$ cat src/rtl/ram_bist_ctrl.sv
// ram_bist_ctrl -- March C- self-test controller for a single-clock test RAM.
//
// Runs M0 up(w0), M1 up(r0,w1), M2 up(r1,w0), M3 down(r0,w1), M4 down(r1,w0),
// M5 up(r0) over the whole RAM, compares every read against the expected
// background, records the first failing location and counts all mismatches.
//
// Ports:
//   clk, rst        clock, asynchronous active-high reset
//   start           level; accepted only in IDLE or DONE
//   ram_rd_addrs    RAM read address
//   ram_wrt_addrs   RAM write address (same as read address)
//   ram_wrt_en      RAM write enable
//   ram_wrt_dat     RAM write data (0 when not writing)
//   ram_rd_dat      registered RAM read data
//   busy, done      run in progress / run finished (held until next start)
//   fail            at least one mismatch seen
//   fail_addr/exp/got  first mismatch location, expected and observed data
//   err_count       saturating mismatch count
module ram_bist_ctrl #(
  parameter int          ADDR_W  = 10,
  parameter int          DATA_W  = 8,
  parameter logic [DATA_W-1:0] PATTERN = 8'h00
) (
  input  logic              clk,
  input  logic              rst,
  input  logic              start,
  output logic [ADDR_W-1:0] ram_rd_addrs,
  output logic [ADDR_W-1:0] ram_wrt_addrs,
  output logic              ram_wrt_en,
  output logic [DATA_W-1:0] ram_wrt_dat,
  input  logic [DATA_W-1:0] ram_rd_dat,
  output logic              busy,
  output logic              done,
  output logic              fail,
  output logic [ADDR_W-1:0] fail_addr,
  output logic [DATA_W-1:0] fail_exp,
  output logic [DATA_W-1:0] fail_got,
  output logic [15:0]       err_count
);

  typedef enum logic [3:0] {IDLE, M0, M1, M2, M3, M4, M5, DRAIN, DONE} state_t;

  localparam logic [ADDR_W-1:0] A_MAX = {ADDR_W{1'b1}};
  localparam logic [ADDR_W-1:0] A_ONE = ADDR_W'(1);

  state_t            state, state_nxt;
  logic [ADDR_W-1:0] addr, addr_nxt;
  logic              ph, ph_nxt;          // 0: read phase, 1: write phase (M1-M4)
  logic              rd_vld;              // an M5 read was issued last cycle
  logic [ADDR_W-1:0] rd_vld_addr;

  logic              down, last, accept;
  logic              we_nxt;
  logic [DATA_W-1:0] dat_nxt;
  logic              cmp_en, mis;
  logic [DATA_W-1:0] cmp_exp;
  logic [ADDR_W-1:0] cmp_addr;

  // Address register doubles as the RAM address outputs.
  assign ram_rd_addrs  = addr;
  assign ram_wrt_addrs = addr;

  assign down   = (state == M3) || (state == M4);
  assign last   = down ? (addr == '0) : (addr == A_MAX);
  assign accept = ((state == IDLE) || (state == DONE)) && start;

  // State register
  always_ff @(posedge clk or posedge rst) begin
    if (rst) begin
      state       <= IDLE;
      addr        <= '0;
      ph          <= 1'b0;
      rd_vld      <= 1'b0;
      rd_vld_addr <= '0;
    end else begin
      state       <= state_nxt;
      addr        <= addr_nxt;
      ph          <= ph_nxt;
      rd_vld      <= (state == M5);
      rd_vld_addr <= addr;
    end
  end

  // Next-state logic
  always_comb begin
    state_nxt = state;
    addr_nxt  = addr;
    ph_nxt    = ph;
    unique case (state)
      IDLE, DONE: if (start) begin
        state_nxt = M0;
        addr_nxt  = '0;
        ph_nxt    = 1'b0;
      end
      M0, M5: begin
        addr_nxt = addr + A_ONE;
        if (last) begin
          state_nxt = (state == M0) ? M1 : DRAIN;
          addr_nxt  = '0;
        end
      end
      M1, M2, M3, M4: begin
        ph_nxt = ~ph;
        if (ph) begin
          addr_nxt = down ? addr - A_ONE : addr + A_ONE;
          if (last) begin
            state_nxt = state_t'(state + 4'd1);
            // M2->M3 and M3->M4 enter a descending element
            addr_nxt  = ((state == M2) || (state == M3)) ? A_MAX : '0;
          end
        end
      end
      DRAIN:   state_nxt = DONE;
      default: state_nxt = IDLE;
    endcase
  end

  // Output logic: next values of the registered outputs, plus the compare.
  always_comb begin
    we_nxt  = (state_nxt == M0) ||
              (ph_nxt && ((state_nxt == M1) || (state_nxt == M2) ||
                          (state_nxt == M3) || (state_nxt == M4)));
    dat_nxt = '0;
    if (we_nxt)
      dat_nxt = ((state_nxt == M1) || (state_nxt == M3)) ? ~PATTERN : PATTERN;

    // M1-M4 compare in the write phase, against what the previous element wrote.
    // M5 reads compare one cycle late, against the background.
    cmp_en   = 1'b0;
    cmp_exp  = PATTERN;
    cmp_addr = addr;
    if (ph && ((state == M1) || (state == M2) || (state == M3) || (state == M4))) begin
      cmp_en  = 1'b1;
      cmp_exp = ((state == M2) || (state == M4)) ? ~PATTERN : PATTERN;
    end else if (rd_vld) begin
      cmp_en   = 1'b1;
      cmp_addr = rd_vld_addr;
    end
    mis = cmp_en && (ram_rd_dat != cmp_exp);
  end

  always_ff @(posedge clk or posedge rst) begin
    if (rst) begin
      ram_wrt_en  <= 1'b0;
      ram_wrt_dat <= '0;
      busy        <= 1'b0;
      done        <= 1'b0;
      fail        <= 1'b0;
      fail_addr   <= '0;
      fail_exp    <= '0;
      fail_got    <= '0;
      err_count   <= '0;
    end else begin
      ram_wrt_en  <= we_nxt;
      ram_wrt_dat <= dat_nxt;
      busy        <= (state_nxt != IDLE) && (state_nxt != DONE);
      done        <= (state_nxt == DONE);
      if (accept) begin
        fail      <= 1'b0;
        fail_addr <= '0;
        fail_exp  <= '0;
        fail_got  <= '0;
        err_count <= '0;
      end else if (mis) begin
        if (err_count != 16'hFFFF) err_count <= err_count + 16'd1;
        if (!fail) begin
          fail      <= 1'b1;
          fail_addr <= cmp_addr;
          fail_exp  <= cmp_exp;
          fail_got  <= ram_rd_dat;
        end
      end
    end
  end

endmodule

$ cat config.mk
export PLATFORM = ihp-sg13g2
export DESIGN_NAME = ram_bist_ctrl
export DESIGN_NICKNAME = d
export VERILOG_FILES = /design/src/rtl/ram_bist_ctrl.sv
export SDC_FILE = /design/constraint.sdc
export NUM_CORES = 1
export LEC_CHECK = 0
export BUFFER_PORTS_ARGS = -buffer_cell sg13g2_buf_2
export CAP_MARGIN = 20
export CORE_AREA = 20 20 131 134
export DETAILED_ROUTE_END_ITERATION = 16
export DIE_AREA = 0 0 151 154
export HOLD_SLACK_MARGIN = 0.1
export PLACE_DENSITY = 0.8
export SLEW_MARGIN = 15
export SYNTH_ARGS = -nofsm -noshare
export SYNTH_HDL_FRONTEND = slang
export SYNTH_SLANG_ARGS = --single-unit
export TNS_END_PERCENT = 20
$ cat constraint.sdc
create_clock -name clk -period 2.6 [get_ports clk]
set_clock_uncertainty 0.2 [all_clocks]
set_input_delay 0.65 -clock clk [delete_from_list [all_inputs] [get_ports clk]]
set_output_delay 0.65 -clock clk [all_outputs]
set_load 0.005 [all_outputs]
==> results of run 1 <==
Yosys cell counts, types with 2 or more instances:
cell type,number,share of area [%]
nor3_1,21,2.9
a21oi_1,31,4.3
buf_8,4,1.4
and4_1,4,0.89
dfrbpq_1,65,49
a21o_1,4,0.78
mux2_1,15,4.2
inv_1,20,1.7
nand2b_1,11,1.5
nor2b_1,3,0.42
or4_1,2,0.44
mux2_2,2,0.61
nor4_1,6,1.0
o21ai_1,23,3.2
nand3b_1,2,0.39
nand4_1,6,1.0
or4_2,2,0.50
xnor2_1,8,1.8
nand2_1,44,4.9
a22oi_1,5,0.83
a221oi_1,3,0.67
xor2_1,3,0.67
nand3_1,25,3.5
buf_1,36,4.0
nor2_1,43,4.8
buf_4,2,0.44
and2_1,10,1.4
or2_1,5,0.69
and3_1,4,0.78
through the flow:
stage | cells | area [um2] | total power (W)
detailed placement | 494 | 7152 | 0.003319
global route | 529 | 7675 | 0.004366
global placement | 494 | 7152 | 0.003268
finish | 529 | 7675 | 0.004119
floorplan | 415 | 6543 | 0.002881
CTS | 529 | 7675 | 0.004137
cell type report:
class                   instances  area (um2)  area share (%)
clock inverters                15       81.65           1.064
multi-input cells             286        2811           36.62
clock buffers                  17       391.9           5.106
repair buffers                126        1098           14.30
inverters                      20       108.9           1.418
flip-flops and latches         65        3184           41.49
worst max-delay path by stage:
stage,startpoint,endpoint,slack [ns]
final,ram_rd_addrs[3],ram_wrt_dat[6],0.36
after CTS,ram_rd_addrs[3],ram_wrt_dat[6],0.38
after global placement,ram_rd_addrs[1],ram_wrt_dat[6],0.45
after floorplan,rst,busy,0.40
after global routing,ram_rd_addrs[0],ram_wrt_dat[6],0.17
after detailed placement,ram_rd_addrs[1],ram_wrt_dat[6],0.40
power by group:
| group | internal (W) | switching [W] |
|---|---|---|
| clock | 0.000480 | 0.000298 |
| sequential | 0.00184 | 0.000156 |
| combinational | 0.000595 | 0.000746 |
worst max-delay path: cells and delay by family, from the launching register on:
family / cells / cell delay, ns
and+or+nand+nor: 4 / 0.90
AOI/OAI and AO/OA: 2 / 0.47
DFF: 1 / 0.25
buffers and inverters: 1 / 0.18
xor gates and xnor gates: 1 / 0.11
routing by layer:
| layer | global-route usage, % | share of wire (%) | vias to the layer above |
|---|---|---|---|
| Metal4 | 0.03892 | 3.2 | 0 |
| Metal5 | 0 | 0 | - |
| Metal1 | - | - | 1675 |
| Metal2 | 21.70 | 58 | 1547 |
| Metal3 | 11.00 | 39 | 92 |
cell families after synthesis:
kind of cell | after synthesis | share of synthesized area, %
flip-flops | 65 | 48.67
XOR/XNOR | 11 | 2.440
AND/OR/NAND/NOR | 192 | 25.99
AO/OA/AOI/OAI | 66 | 9.759
multiplexers | 17 | 4.770
buffers and inverters | 64 | 8.375
state kept, by name, summed over array words and instances (netlist names):
register      flops
busy              1
done              1
err_count        16
fail              1
fail_addr        10
fail_exp          1
fail_got          8
ph                1
ram_rd_addrs     10
ram_wrt_dat       1
ram_wrt_en        1
rd_vld            1
rd_vld_addr      10
state             3
timing repair:
action / CTS / global route
hold endpoints to repair: 3 / 0
hold buffers: 3 / 0
resized for setup: 0 / 0
==> flow_metrics.env, run 1 <==
export IMPL_fin_crit_sh_pct=86.08
export IMPL_final_common_cell="buf_2"
export IMPL_drive_above_1_share_pct=20.79
export IMPL_track_usage_pct=7.912
export IMPL_nFillCells=616
export IMPL_worstPathArrival_ns=2.23
export IMPL_rr_startpoint="ram_rd_addrs[3]"
export IMPL_start_kind="flop"
export IMPL_synth_cells=415
export IMPL_hold_class="reg2reg"
export IMPL_overflow=0
export IMPL_fmax_mhz=446.8
export IMPL_mostFrequentLayoutCells="86 x buf_2, 65 x dfrbpq_1, 44 x nand2_1"
export IMPL_yosys_warnings=1
export IMPL_slew_headroom_pct=86.43
export IMPL_power_density_nw_per_um2=536.7
export IMPL_gp_congestion=0.4778
export IMPL_crit_path_end_kind="flop"
export IMPL_metal4_wirelength_um=431
export IMPL_ys_ff_latch=65
export IMPL_viasPerCell=6.265
export IMPL_tns_ns=0
export IMPL_rows=29
export IMPL_syn_area_um2=6543
export IMPL_cts_tree="done"
export IMPL_status="finished with violations"
export IMPL_path_cells="nand4_1 -> nor4_2 -> a22oi_1 -> buf_1 -> or4_2 -> a21oi_1 -> xor2_1 -> nor3_1"
export IMPL_initial_core_util_pct=54.06
export IMPL_diodes=0
export IMPL_setup_viol=0
export IMPL_port_buffers=84
export IMPL_finalCoreUtilization_pct=63.42
export IMPL_postRouteAntennaNets=0
export IMPL_synth_cell_type_count=35
export IMPL_dieArea_um2=23250
export IMPL_tightest_slew_ns=0.3402
export IMPL_r2r_end="ram_wrt_dat[6]"
export IMPL_crit_path_max_fanout=7
export IMPL_grt_max_degree=17
export IMPL_coreArea_um2=12100
export IMPL_wl_metal3_mm=5.147
export IMPL_pin_count=85
export IMPL_drv_fanout=1
export IMPL_routedLengthmetal2_mm=7.716
export IMPL_area_delta_synth_final_pct=17.30
export IMPL_max_cap_violations=0
export IMPL_slowest_stage="nand4_1"
export IMPL_die_x_um=151
export IMPL_grt_first_pass_wirelength_mm=20.78
export IMPL_min_period_ns=2.238
export IMPL_cts_setup_buffers=0
export IMPL_h_tree_depth=4
export IMPL_ir_drop_uv=7431
export IMPL_p_leak_nw=325.3
export IMPL_drt_wirelength_per_cell_um=25.13
export IMPL_violations="fanout limit"
export IMPL_grt_pass1_vias=3188
export IMPL_num_tap_cells=0
export IMPL_nets=527
export IMPL_hold_end="fail_got[1]"
export IMPL_clockBufferDepth=2
export IMPL_holdWs_ns=0.09943
export IMPL_ys_flop_type="dfrbpq_1"
export IMPL_hold_viol=0
export IMPL_worst_setup_path_type="reg2reg"
export IMPL_antenna_found_initial=0
export IMPL_avgSynthCellArea_um2=15.77
export IMPL_drc_errors=0
export IMPL_dp_hpwl_mm=10.18
export IMPL_drt_iter0_markers=216
export IMPL_die_h_um=154
export IMPL_cts_root_buf="buf_4"
export IMPL_ff2ff_setup_slack_ns=0.36
export IMPL_required_ns=2.59
export IMPL_syn_nets=426
export IMPL_clock_sinks=65
export IMPL_reg2regPathDepth=8
export IMPL_holdPathStages=2
export IMPL_max_stage_delay_ns=0.30
export IMPL_path_clk_slew_ns=0.03
export IMPL_via_count=3314
export IMPL_cts_buffers=17
export IMPL_drt_first_pass_iters=4
export IMPL_rsz0062_at_grt="no"
export IMPL_yosysSeqAreaShare_pct=48.67
export IMPL_setup_ws_ns=0.3620
export IMPL_dp_slack_ns=0.3959
export IMPL_slew_viol_final=0
export IMPL_worstHoldStart="fail_got[1]"
export IMPL_insertion_delay_ns=0.33
export IMPL_totalWireLength_mm=13.30
(Power assumes the default switching activity.)
==> inputs of run 2 (changes only) <==
--- a/config.mk
+++ b/config.mk
@@ -12,6 +12,7 @@
 export DIE_AREA = 0 0 151 154
 export HOLD_SLACK_MARGIN = 0.1
 export PLACE_DENSITY = 0.8
+export RECOVER_POWER = 25
 export SLEW_MARGIN = 15
 export SYNTH_ARGS = -nofsm -noshare
 export SYNTH_HDL_FRONTEND = slang
==> flow_metrics.env, run 2 (synthesis gave the netlist of run 1 again) <==
export IMPL_port_buffers=84
export IMPL_clockBufferDepth=2
export IMPL_postRouteAntennaNets=0
export IMPL_hold_viol=0
export IMPL_cts_root_buf="buf_4"
export IMPL_crit_path_max_fanout=6
export IMPL_ir_drop_uv=7424
export IMPL_h_tree_depth=4
export IMPL_holdWs_ns=0.09943
export IMPL_reg2regPathDepth=8
export IMPL_dieArea_um2=23250
export IMPL_drt_iter0_markers=217
export IMPL_worstPathArrival_ns=2.23
export IMPL_drv_fanout=1
export IMPL_setup_ws_ns=0.3598
export IMPL_cts_tree="done"
export IMPL_finalCoreUtilization_pct=63.39
export IMPL_tightest_slew_ns=0.3411
export IMPL_setup_viol=0
export IMPL_startpoint="ram_rd_addrs[1]"
export IMPL_die_x_um=151
export IMPL_antenna_found_initial=0
export IMPL_nets=527
export IMPL_required_ns=2.59
export IMPL_ff2ff_setup_slack_ns=0.36
export IMPL_r2r_end="ram_wrt_dat[6]"
export IMPL_clock_sinks=65
export IMPL_coreArea_um2=12100
export IMPL_start_kind="flop"
export IMPL_crit_path_end_kind="flop"
export IMPL_violations="fanout limit"
export IMPL_slew_viol_final=0
export IMPL_pin_count=85
export IMPL_drt_wirelength_per_cell_um=25.13
export IMPL_num_tap_cells=0
export IMPL_power_density_nw_per_um2=537.1
export IMPL_insertion_delay_ns=0.33
export IMPL_hold_end="fail_got[1]"
export IMPL_final_common_cell="buf_2"
export IMPL_slew_headroom_pct=86.39
export IMPL_fmax_mhz=446.4
export IMPL_path_cells="nand4_1 -> nor4_2 -> a22oi_1 -> buf_1 -> or4_2 -> a21oi_1 -> xor2_1 -> nor3_1"
export IMPL_largest_reg_flops=16
export IMPL_grt_first_pass_wirelength_mm=20.78
export IMPL_tns_ns=0
export IMPL_diodes=0
export IMPL_path_clk_slew_ns=0.03
export IMPL_drive_above_1_share_pct=20.42
export IMPL_totalWireLength_mm=13.29
export IMPL_cts_setup_buffers=0
export IMPL_worst_setup_path_type="reg2reg"
export IMPL_cts_hold_fix_buffers=3
export IMPL_gp_congestion=0.4778
export IMPL_rsz0062_at_grt="no"
export IMPL_nFillCells=618
export IMPL_cts_buffers=17
export IMPL_hold_class="reg2reg"
export IMPL_max_stage_delay_ns=0.30
export IMPL_holdPathStages=2
export IMPL_worstHoldStart="fail_got[1]"
export IMPL_drt_first_pass_iters=4
export IMPL_initial_core_util_pct=54.06
export IMPL_fin_crit_sh_pct=86.16
export IMPL_p_leak_nw=325.2
export IMPL_track_usage_pct=7.912
export IMPL_grt_max_degree=17
export IMPL_drc_errors=0
export IMPL_rows=29
export IMPL_cts_resized=0
export IMPL_min_period_ns=2.240
export IMPL_status="finished with violations"
export IMPL_grt_pass1_vias=3188
export IMPL_regMostFlops="err_count"
export IMPL_overflow=0
export IMPL_dp_slack_ns=0.3959
export IMPL_mostFrequentLayoutCells="84 x buf_2, 65 x dfrbpq_1, 44 x nand2_1"
export IMPL_via_count=3311
export IMPL_slowest_stage="nand4_1"
export IMPL_viasPerCell=6.259
export IMPL_die_h_um=154
export IMPL_area_delta_synth_final_pct=17.25
export IMPL_dp_hpwl_mm=10.18
export IMPL_rr_startpoint="ram_rd_addrs[1]"
export IMPL_max_cap_violations=0
## run 2: power breakdown
group	total (W)	internal, W	switching, W
Combinational	0.00134	0.000595	0.000747
Clock	0.000778	0.000480	0.000298
Sequential	0.00200	0.00184	0.000155
Total	0.00412	0.00292	0.00120
## run 2: final cells by class
cell class / instances / area, um2 / area share (%)
clock buffers: 17 / 391.9 / 5.109
inverters: 20 / 108.9 / 1.419
multi-input cells: 286 / 2811 / 36.64
repair buffers: 126 / 1094 / 14.26
flip-flops and latches: 65 / 3184 / 41.51
clock inverters: 15 / 81.65 / 1.064
## run 2: worst max-delay path by stage
stage                           endpoint  slack (ns)  cells after the start
after floorplan                     busy        0.40                      1
final                     ram_wrt_dat[6]        0.36                      8
after global placement    ram_wrt_dat[6]        0.45                      8
after global routing      ram_wrt_dat[6]        0.17                      8
after detailed placement  ram_wrt_dat[6]        0.40                      8
after CTS                 ram_wrt_dat[6]        0.38                      8
## run 2: stage by stage
stage,cells,cell area (um2),total power (W)
finish,529,7671,0.004120
global route,529,7671,0.004365
CTS,529,7675,0.004137
detailed placement,494,7152,0.003319
global placement,494,7152,0.003268
floorplan,415,6543,0.002881
## run 2: metal layers
metal,track usage (%),wire length (um),vias to the layer above
Metal3,11.00,5145,90
Metal4,0.03892,405,0
Metal1,-,-,1677
Metal5,0,0,-
Metal2,21.70,7743,1544
## run 2: worst max-delay path: cells and delay by family, from the launching register on
kind            cells  cell delay (ns)
simple gates        4             0.89
compound gates      2             0.47
xor+xnor            1             0.11
buf+inv             1             0.18
flops               1             0.25
==> inputs of run 3 (changes only) <==
--- a/config.mk
+++ b/config.mk
@@ -7,13 +7,15 @@
 export LEC_CHECK = 0
 export BUFFER_PORTS_ARGS = -buffer_cell sg13g2_buf_2
 export CAP_MARGIN = 20
-export CORE_AREA = 20 20 131 134
+export CELL_PAD_IN_SITES_DETAIL_PLACEMENT = 1
+export CELL_PAD_IN_SITES_GLOBAL_PLACEMENT = 1
+export CORE_AREA = 20 20 145 148
 export DETAILED_ROUTE_END_ITERATION = 16
-export DIE_AREA = 0 0 151 154
+export DIE_AREA = 0 0 165 168
 export HOLD_SLACK_MARGIN = 0.1
-export PLACE_DENSITY = 0.8
+export PLACE_DENSITY_LB_ADDON = 0.1
 export RECOVER_POWER = 25
-export SLEW_MARGIN = 15
+export SLEW_MARGIN = 10
 export SYNTH_ARGS = -nofsm -noshare
 export SYNTH_HDL_FRONTEND = slang
 export SYNTH_SLANG_ARGS = --single-unit
==> flow_metrics.env, run 3 (synthesis gave the netlist of run 1 again) <==
export IMPL_status="finished with violations"
export IMPL_violations="fanout limit"
export IMPL_viasPerCell=6.024
export IMPL_slew_headroom_pct=84.05
export IMPL_final_cell_count_no_fill=537
export IMPL_power_density_nw_per_um2=537.8
export IMPL_fin_crit_sh_pct=81.85
export IMPL_nFillCells=1108
export IMPL_worst_setup_path_type="reg2reg"
export IMPL_rows=33
export IMPL_crit_path_end_kind="flop"
export IMPL_grt_first_pass_wirelength_mm=23.39
export IMPL_nets=535
export IMPL_largest_reg_flops=16
export IMPL_fmax_mhz=469.9
export IMPL_initial_core_util_pct=42.03
export IMPL_p_leak_nw=473.5
export IMPL_cpLargestDelayFamily="compound AO/OA/AOI/OAI gates"
export IMPL_dieArea_um2=27720
export IMPL_cts_tree="done"
export IMPL_gp_congestion=0.4716
export IMPL_crit_path_max_fanout=6
export IMPL_holdWs_ns=0.1092
export IMPL_final_common_cell="buf_2"
export IMPL_critPathBufInv=2
export IMPL_max_cap_violations=0
export IMPL_hold_viol=0
export IMPL_antenna_found_initial=0
export IMPL_insertion_delay_ns=0.33
export IMPL_clockBufferDepth=2
export IMPL_path_cells="or4_1 -> nor4_1 -> a22oi_1 -> buf_1 -> o21ai_1 -> buf_1 -> a21oi_1 -> a21o_1 -> a22oi_1"
export IMPL_required_ns=2.60
export IMPL_min_period_ns=2.128
export IMPL_drive_above_1_share_pct=20.30
export IMPL_die_x_um=165
export IMPL_diodes=0
export IMPL_slew_viol_final=0
export IMPL_area_delta_synth_final_pct=18.66
export IMPL_grt_pass1_vias=3433
export IMPL_slowest_stage="or4_1"
export IMPL_start_kind="flop"
export IMPL_totalWireLength_mm=14.58
export IMPL_max_stage_delay_ns=0.29
export IMPL_via_count=3235
export IMPL_drt_wirelength_per_cell_um=27.16
export IMPL_grt_max_degree=17
export IMPL_drc_errors=0
export IMPL_pin_count=85
export IMPL_clock_sinks=65
export IMPL_worstPathArrival_ns=2.13
export IMPL_hold_class="reg2reg"
export IMPL_overflow=0
export IMPL_drv_fanout=1
export IMPL_tns_ns=0
export IMPL_ir_drop_uv=6904
export IMPL_coreArea_um2=15570
export IMPL_mostFrequentLayoutCells="84 x buf_2, 65 x dfrbpq_1, 44 x nand2_1"
export IMPL_rsz0062_at_grt="no"
export IMPL_num_tap_cells=0
export IMPL_cts_buffers=17
export IMPL_dp_hpwl_mm=11.38
export IMPL_tightest_slew_ns=0.3999
export IMPL_setup_viol=0
export IMPL_track_usage_pct=7.390
export IMPL_port_buffers=84
export IMPL_regMostFlops="err_count"
export IMPL_die_h_um=168
export IMPL_dpl_cell_count=499
export IMPL_postRouteAntennaNets=0
export IMPL_cts_setup_buffers=0
export IMPL_drt_iter0_markers=125
export IMPL_path_clk_slew_ns=0.03
export IMPL_drt_first_pass_iters=4
export IMPL_h_tree_depth=4
export IMPL_cts_root_buf="buf_4"
==> run 3: cell types whose count changed in the layout (fill, tap and decap cells not counted), sizes merged <==
cell	before	now
buf	140	145
dlygate4sd3	3	6
==> run 3: worst paths after layout <==
check,startpoint,cells after the start,to,slack (ns)
min in group asynchronous,rst,2,fail_got[7],0.43
setup reg to reg,ram_rd_addrs[0],9,ram_rd_addrs[3],0.47
setup / recovery,ram_rd_addrs[0],9,ram_rd_addrs[3],0.47
hold reg to reg,err_count[14],2,err_count[14],0.11
hold / removal,err_count[14],2,err_count[14],0.11
max in group asynchronous,rst,4,done,1.23
==> run 3: worst reg2reg max path: stages (launching register included) <==
cell      delay, ns
dfrbpq_1       0.23
or4_1          0.29
nor4_1         0.25
a22oi_1        0.27
buf_1          0.18
o21ai_1        0.15
buf_1          0.15
a21oi_1        0.06
a21o_1         0.15
a22oi_1        0.08
==> run 3: what timing repair did <==
action | 4_1_cts | 5_1_grt
hold buffers | 6 | 0
hold endpoints to repair | 6 | 0
gates resized for setup | 0 | 0
==> run 3: power breakdown <==
group,internal [W],switching (W),total (W)
sequential,0.00184,0.000164,0.00201
combinational,0.000627,0.000754,0.00138
clock,0.000480,0.000305,0.000786
total,0.00295,0.00122,0.00418
==> run 3: cell type report <==
class	instances	area, um2	area share (%)
Inverter	20	108.9	1.402
Sequential cell	65	3184	41.01
Multi-Input combinational cell	286	2811	36.20
Clock inverter	15	81.65	1.052
Timing Repair Buffer	134	1187	15.28
Clock buffer	17	391.9	5.048
==> run 3: per-stage QoR <==
| stage | setup WS, ns | util, % | area [um2] | total power [W] |
|---|---|---|---|---|
| floorplan | 0.4045 | - | 6543 | 0.002881 |
| global placement | 0.4502 | 46.20 | 7192 | 0.003324 |
| detailed placement | 0.3968 | 46.20 | 7192 | 0.003363 |
| CTS | 0.4742 | 49.87 | 7764 | 0.004215 |
| global route | 0.2940 | 49.87 | 7764 | 0.004447 |
| finish | 0.4718 | 49.87 | 7764 | 0.004176 |
==> run 3: metal layers <==
metal   share of wire, %  global-route usage (%)  wire [um]
Metal3                41                   10.72       5959
Metal5                 0                       0          0
Metal2                58                   19.73       8523
Metal4              0.69                       0        101
